===== src/rtl/branch_predict_ctrl.sv =====
// Branch predictor: direct-mapped BHT/BTB with 2-bit counters, resolved in MEM.
// Define BPU_STATS_EN to add resolved-branch and misprediction counters.
module branch_predict_ctrl #(
    parameter int BHT_IDX_W = 4,
    parameter int TAG_W     = 8
) (
    input  logic        i_clk,
    input  logic        i_rst_n,
    input  logic [31:0] i_if_pc,
    output logic        o_pred_taken,
    output logic [31:0] o_pred_target,
    input  logic        i_mem_valid,
    input  logic [31:0] i_mem_pc,
    input  logic        i_mem_is_br,
    input  logic        i_mem_is_jmp,
    input  logic        i_mem_taken,
    input  logic [31:0] i_mem_target,
    input  logic        i_mem_pred_taken,
    input  logic [31:0] i_mem_pred_target,
    input  logic        i_stall,
`ifdef BPU_STATS_EN
    output logic [31:0] o_br_cnt,
    output logic [31:0] o_mispred_cnt,
`endif
    output logic        o_flush,
    output logic [31:0] o_redirect_pc
);

    localparam int N = 1 << BHT_IDX_W;

    logic [1:0]       ctr_q    [N];
    logic             valid_q  [N];
    logic [TAG_W-1:0] tag_q    [N];
    logic [31:0]      target_q [N];

    logic [BHT_IDX_W-1:0] if_idx;
    logic [TAG_W-1:0]     if_tag;
    logic                 if_hit;

    logic [BHT_IDX_W-1:0] upd_idx;
    logic [TAG_W-1:0]     upd_tag;
    logic                 upd_hit;
    logic                 resolve;
    logic                 mispredict;

    logic                 upd_we;
    logic [1:0]           ent_ctr_d;
    logic                 ent_valid_d;
    logic [TAG_W-1:0]     ent_tag_d;
    logic [31:0]          ent_target_d;

    assign if_idx = i_if_pc[2 +: BHT_IDX_W];
    assign if_tag = i_if_pc[2 + BHT_IDX_W +: TAG_W];
    assign if_hit = valid_q[if_idx] && (tag_q[if_idx] == if_tag);

    // Lookup reads the registered table only, so a same-cycle update is seen next cycle.
    assign o_pred_taken  = if_hit && ctr_q[if_idx][1];
    assign o_pred_target = o_pred_taken ? target_q[if_idx] : i_if_pc + 32'd4;

    assign upd_idx = i_mem_pc[2 +: BHT_IDX_W];
    assign upd_tag = i_mem_pc[2 + BHT_IDX_W +: TAG_W];
    assign upd_hit = valid_q[upd_idx] && (tag_q[upd_idx] == upd_tag);

    assign resolve    = i_mem_valid && (i_mem_is_br || i_mem_is_jmp) && !i_stall;
    assign mispredict = (i_mem_taken != i_mem_pred_taken) ||
                        (i_mem_taken && (i_mem_target != i_mem_pred_target));

    assign o_flush       = resolve && mispredict;
    assign o_redirect_pc = i_mem_taken ? i_mem_target : i_mem_pc + 32'd4;

    always_comb begin
        upd_we       = 1'b0;
        ent_ctr_d    = ctr_q[upd_idx];
        ent_valid_d  = valid_q[upd_idx];
        ent_tag_d    = tag_q[upd_idx];
        ent_target_d = target_q[upd_idx];
        if (resolve) begin
            if (i_mem_is_jmp) begin
                upd_we       = 1'b1;
                ent_ctr_d    = 2'b11;
                ent_valid_d  = 1'b1;
                ent_tag_d    = upd_tag;
                ent_target_d = i_mem_target;
            end else if (upd_hit) begin
                upd_we = 1'b1;
                if (i_mem_taken) begin
                    ent_ctr_d    = (ctr_q[upd_idx] == 2'b11) ? 2'b11 : ctr_q[upd_idx] + 2'd1;
                    ent_valid_d  = 1'b1;
                    ent_tag_d    = upd_tag;
                    ent_target_d = i_mem_target;
                end else begin
                    ent_ctr_d = (ctr_q[upd_idx] == 2'b00) ? 2'b00 : ctr_q[upd_idx] - 2'd1;
                end
            end else if (i_mem_taken) begin
                // A taken branch that misses evicts the occupant, starting weakly taken.
                upd_we       = 1'b1;
                ent_ctr_d    = 2'b10;
                ent_valid_d  = 1'b1;
                ent_tag_d    = upd_tag;
                ent_target_d = i_mem_target;
            end
        end
    end

    always_ff @(posedge i_clk or negedge i_rst_n) begin
        if (!i_rst_n) begin
            for (int i = 0; i < N; i++) begin
                ctr_q[i]    <= 2'b01;
                valid_q[i]  <= 1'b0;
                tag_q[i]    <= '0;
                target_q[i] <= '0;
            end
        end else if (upd_we) begin
            ctr_q[upd_idx]    <= ent_ctr_d;
            valid_q[upd_idx]  <= ent_valid_d;
            tag_q[upd_idx]    <= ent_tag_d;
            target_q[upd_idx] <= ent_target_d;
        end
    end

`ifdef BPU_STATS_EN
    logic [31:0] br_cnt_q;
    logic [31:0] mispred_cnt_q;

    always_ff @(posedge i_clk or negedge i_rst_n) begin
        if (!i_rst_n) begin
            br_cnt_q      <= '0;
            mispred_cnt_q <= '0;
        end else begin
            if (resolve) br_cnt_q <= br_cnt_q + 32'd1;
            if (o_flush) mispred_cnt_q <= mispred_cnt_q + 32'd1;
        end
    end

    assign o_br_cnt      = br_cnt_q;
    assign o_mispred_cnt = mispred_cnt_q;
`endif

endmodule


===== config.mk =====
export PLATFORM = asap7
export DESIGN_NAME = branch_predict_ctrl
export DESIGN_NICKNAME = d
export VERILOG_FILES = /design/src/rtl/branch_predict_ctrl.sv
export SDC_FILE = /design/constraint.sdc
export NUM_CORES = 2
export LEC_CHECK = 0
export ABC_AREA = 1
export BUFFER_PORTS_ARGS = -buffer_cell BUFx4_ASAP7_75t_R
export CAP_MARGIN = 20
export CORE_ASPECT_RATIO = 1.75
export CORE_MARGIN = 0.75
export CORE_UTILIZATION = 55
export CORNER = TC
export DETAILED_ROUTE_END_ITERATION = 10
export PLACE_DENSITY = 0.73
export RECOVER_POWER = 25
export SLEW_MARGIN = 20
export SYNTH_ARGS = -nofsm -noshare
export SYNTH_HDL_FRONTEND = slang
export SYNTH_SLANG_ARGS = --single-unit

===== constraint.sdc =====
# times in ps, capacitances in fF
create_clock -name i_clk -period 1150 [get_ports i_clk]
set_clock_uncertainty 5 [all_clocks]
set_input_delay 115 -clock i_clk [delete_from_list [all_inputs] [get_ports i_clk]]
set_output_delay 115 -clock i_clk [all_outputs]
set_load 2 [all_outputs]

==> flow_summary.toml <==
[outcome]
status = "finished with violations"
violations = "capacitance limit, slew limit"

[setup_path]
crit_path_top_delay_cell = "NAND2x1"
crit_path_cell_trace = "BUFx5 -> INVx4 -> BUFx10 -> OA21x2 -> OAI21x1 -> AO21x1 -> AOI21x1 -> NOR2x1 -> NOR2x1 -> INVx1 -> AND2x2 -> INVx1 -> NOR2x1 -> BUFx3 -> NAND2x1 -> BUFx3 -> NAND2x1 -> NAND2x1 -> BUFx4"
worstSetupEndpointType = "output pin"
critPathTopFamily = "buffers and inverters"
r2r-end = "target_q[80]"
critPathCapture = "o_pred_target[9]"
path_class = "in -> out"
cpPeakStageDelay_ps = 88
critPathBufInv = 8
ff2ff_setup_slack_ps = 569
startpoint = "i_if_pc[2]"
path_max_fanout = 94
cp.required_ps = 1030
r2r-start = "tag_q[72]"
start_kind = "input port"
cp_data_arrival_time_ps = 820
reg2reg_depth = 13
path_depth = 19

[sta]
period_minus_slack_ps = 940
hold_viol = 0
tightest_slew_ps = 586
whs_ps = 50.7
timing.fmax_ghz = 1.06
slew_headroom = -0.832
fin_crit_sh = 0.817
setup_viol = 0
slew_violations = 153
rsz0062_at_grt = "no"
setup-tns-final_ps = 0

[floorplanning]
core_um2 = 1310
die-area_um2 = 1420
die_h_um = 49.4
rows = 177
io_pins = 202
die_width_um = 28.9
initial_core_util = 0.552

[synthesis]
async_reset_ff_frac = 1.00
yosysWarnings = 1
yosysSeqAreaShare = 0.362
syn_area_um2 = 720
syn_avg_cell_area_um2 = 0.136
synth_flop_cell = "DFFASRHQNx1"
synth_seq_cells = 688
synth_cells = 5302
ys_types = 45

[flow_run]
max-cap-violations = 1

[pwr]
irDropWorstVdd_v = 0.00139
switching_share = 0.388
powerDensity_nw_per_um2 = 2440
p_leak_nw = 547
seqPwrFrac = 0.331
total_power_mw = 1.89
p_int_mw = 1.16
p_sw_mw = 0.734
p_comb_frac = 0.340
pwr-share-clk = 0.330

[detailed_routing]
wl_per_cell_um = 3.56
routed_wl_um = 22400
drcViolationCount = 0
postRouteAntennaNets = 0
drt-initial-drc-count = 1317
viasPerCell = 8.96
drt_pass1_iterations = 7
num_vias = 56500

[layout]
fill_cells = 7088
multi_input_area_um2 = 382
ff_latch_area_um2 = 261
area_delta_synth_final_pct = 7.71
layout_common_cells = "OAI21x1, INVx1, DFFASRHQNx1, TIEHIx1, OA21x2"
num_antenna_cells = 0
final_common_cell = "OAI21x1"
nets = 5978
drive_above_1_share = 0.168

[cts]
cts_hold_buffers = 0
cts_tree = "built"
clockBufferDepth = 3
cts_sinks = 688
htreeDepth = 2
cts_inserted_buffers = 36
clkTransAtPathRegs_ps = 18
cts_setup_buffers = 0
clockRootBuffer = "BUFx16f"
cts_resized = 0
clock_latency_ps = 89

[place]
io_buffers = 201
finalWeightedCongestion = 0.638
place_hpwl_um = 14100

[global_routing]
grt_usage = 0.186
grt_overflow_total = 0
grt_max_degree = 115
grt_pass1_vias = 49200
grt_pass1_wl_um = 31900

[min_path]
min_path_type = "in -> async"
## per-layer routing
| metal | vias up | track usage | routed length, um |
|---|---|---|---|
| M7 | - | 0 | 8 |
| M6 | 2 | 0 | 3 |
| M5 | 8 | 0.0604 | 1180 |
| M4 | 550 | 0.0425 | 3460 |
| M3 | 5431 | 0.410 | 11800 |
| M2 | 32000 | 0.394 | 6050 |
| M1 | 18500 | - | - |
## logic make-up after synthesis
family          share of synthesized area
simple gates                       0.0832
other cells                     0.0000607
compound gates                      0.429
flops                               0.362
fa+ha+maj                        0.000182
buf+inv                             0.108
xor+xnor                           0.0172
## metrics by stage
step                      cells  utilization  instance area (um^2)  setup slack (ps)
after global routing       6310        0.594                   776               223
after CTS                  6307        0.594                   775               248
after detailed placement   6244        0.578                   755               249
final                      6310        0.594                   776               210
after global placement     6226        0.576                   753               254
after floorplan            5989            -                   750               561
## cell usage after synthesis (all sizes together) (5+ instances only)
cell / instances / share of area
OR4: 21 / 0.0030
AO221: 121 / 0.024
OAI21: 1534 / 0.25
AO22: 258 / 0.047
AND2: 61 / 0.0075
NOR2: 163 / 0.020
DFFASRHQN: 688 / 0.36
OR3: 25 / 0.0030
AOI21: 104 / 0.017
NAND3: 32 / 0.0073
AO32: 13 / 0.0021
AND3: 53 / 0.0064
INV: 778 / 0.048
AND4: 17 / 0.0024
AO21: 91 / 0.011
NAND2: 218 / 0.028
OA211: 8 / 0.0013
XOR2: 39 / 0.0087
OAI22: 8 / 0.0016
OA21: 401 / 0.057
AOI221: 43 / 0.012
AND5: 12 / 0.0019
AOI22: 36 / 0.0073
XNOR2: 38 / 0.0085
BUF: 519 / 0.060
OR2: 5 / 0.00061
NOR3: 12 / 0.0030
## power groups by stage
stage                     registers (mW)  logic (mW)  clock network, mW
final                              0.626       0.643              0.624
after global routing               0.629       0.668              0.639
after CTS                          0.626       0.634              0.620
after detailed placement           0.638       0.633                  0
after global placement             0.637       0.621                  0
after floorplan                    0.634       0.531                  0
## worst min-delay path by stage
stage	start	to	slack, ps	cells after the start
2_1_floorplan	valid_q[4]	valid_q[4]	49	1
5_1_grt	i_rst_n	target_q[302]	51	1
6_report	i_rst_n	target_q[270]	51	1
3_5_place_dp	valid_q[5]	valid_q[5]	51	1
4_1_cts	i_rst_n	target_q[302]	19	1
3_3_place_gp	valid_q[8]	valid_q[8]	51	1
## sequential cells by signal, summed over array words and instances, names as in the netlist
signal and count:
target_q 512, tag_q 128, ctr_q 32, valid_q 16
## layout make-up
type	count	share of cell area
Clock inverter	11	0.00222
Tap cell	443	0.0167
Tie cell	688	0.0388
Sequential cell	688	0.336
Multi-Input combinational cell	3316	0.492
Clock buffer	52	0.0234
Inverter	778	0.0444
Timing Repair Buffer	334	0.0463
Note: power is estimated with default switching activity, not from simulation.
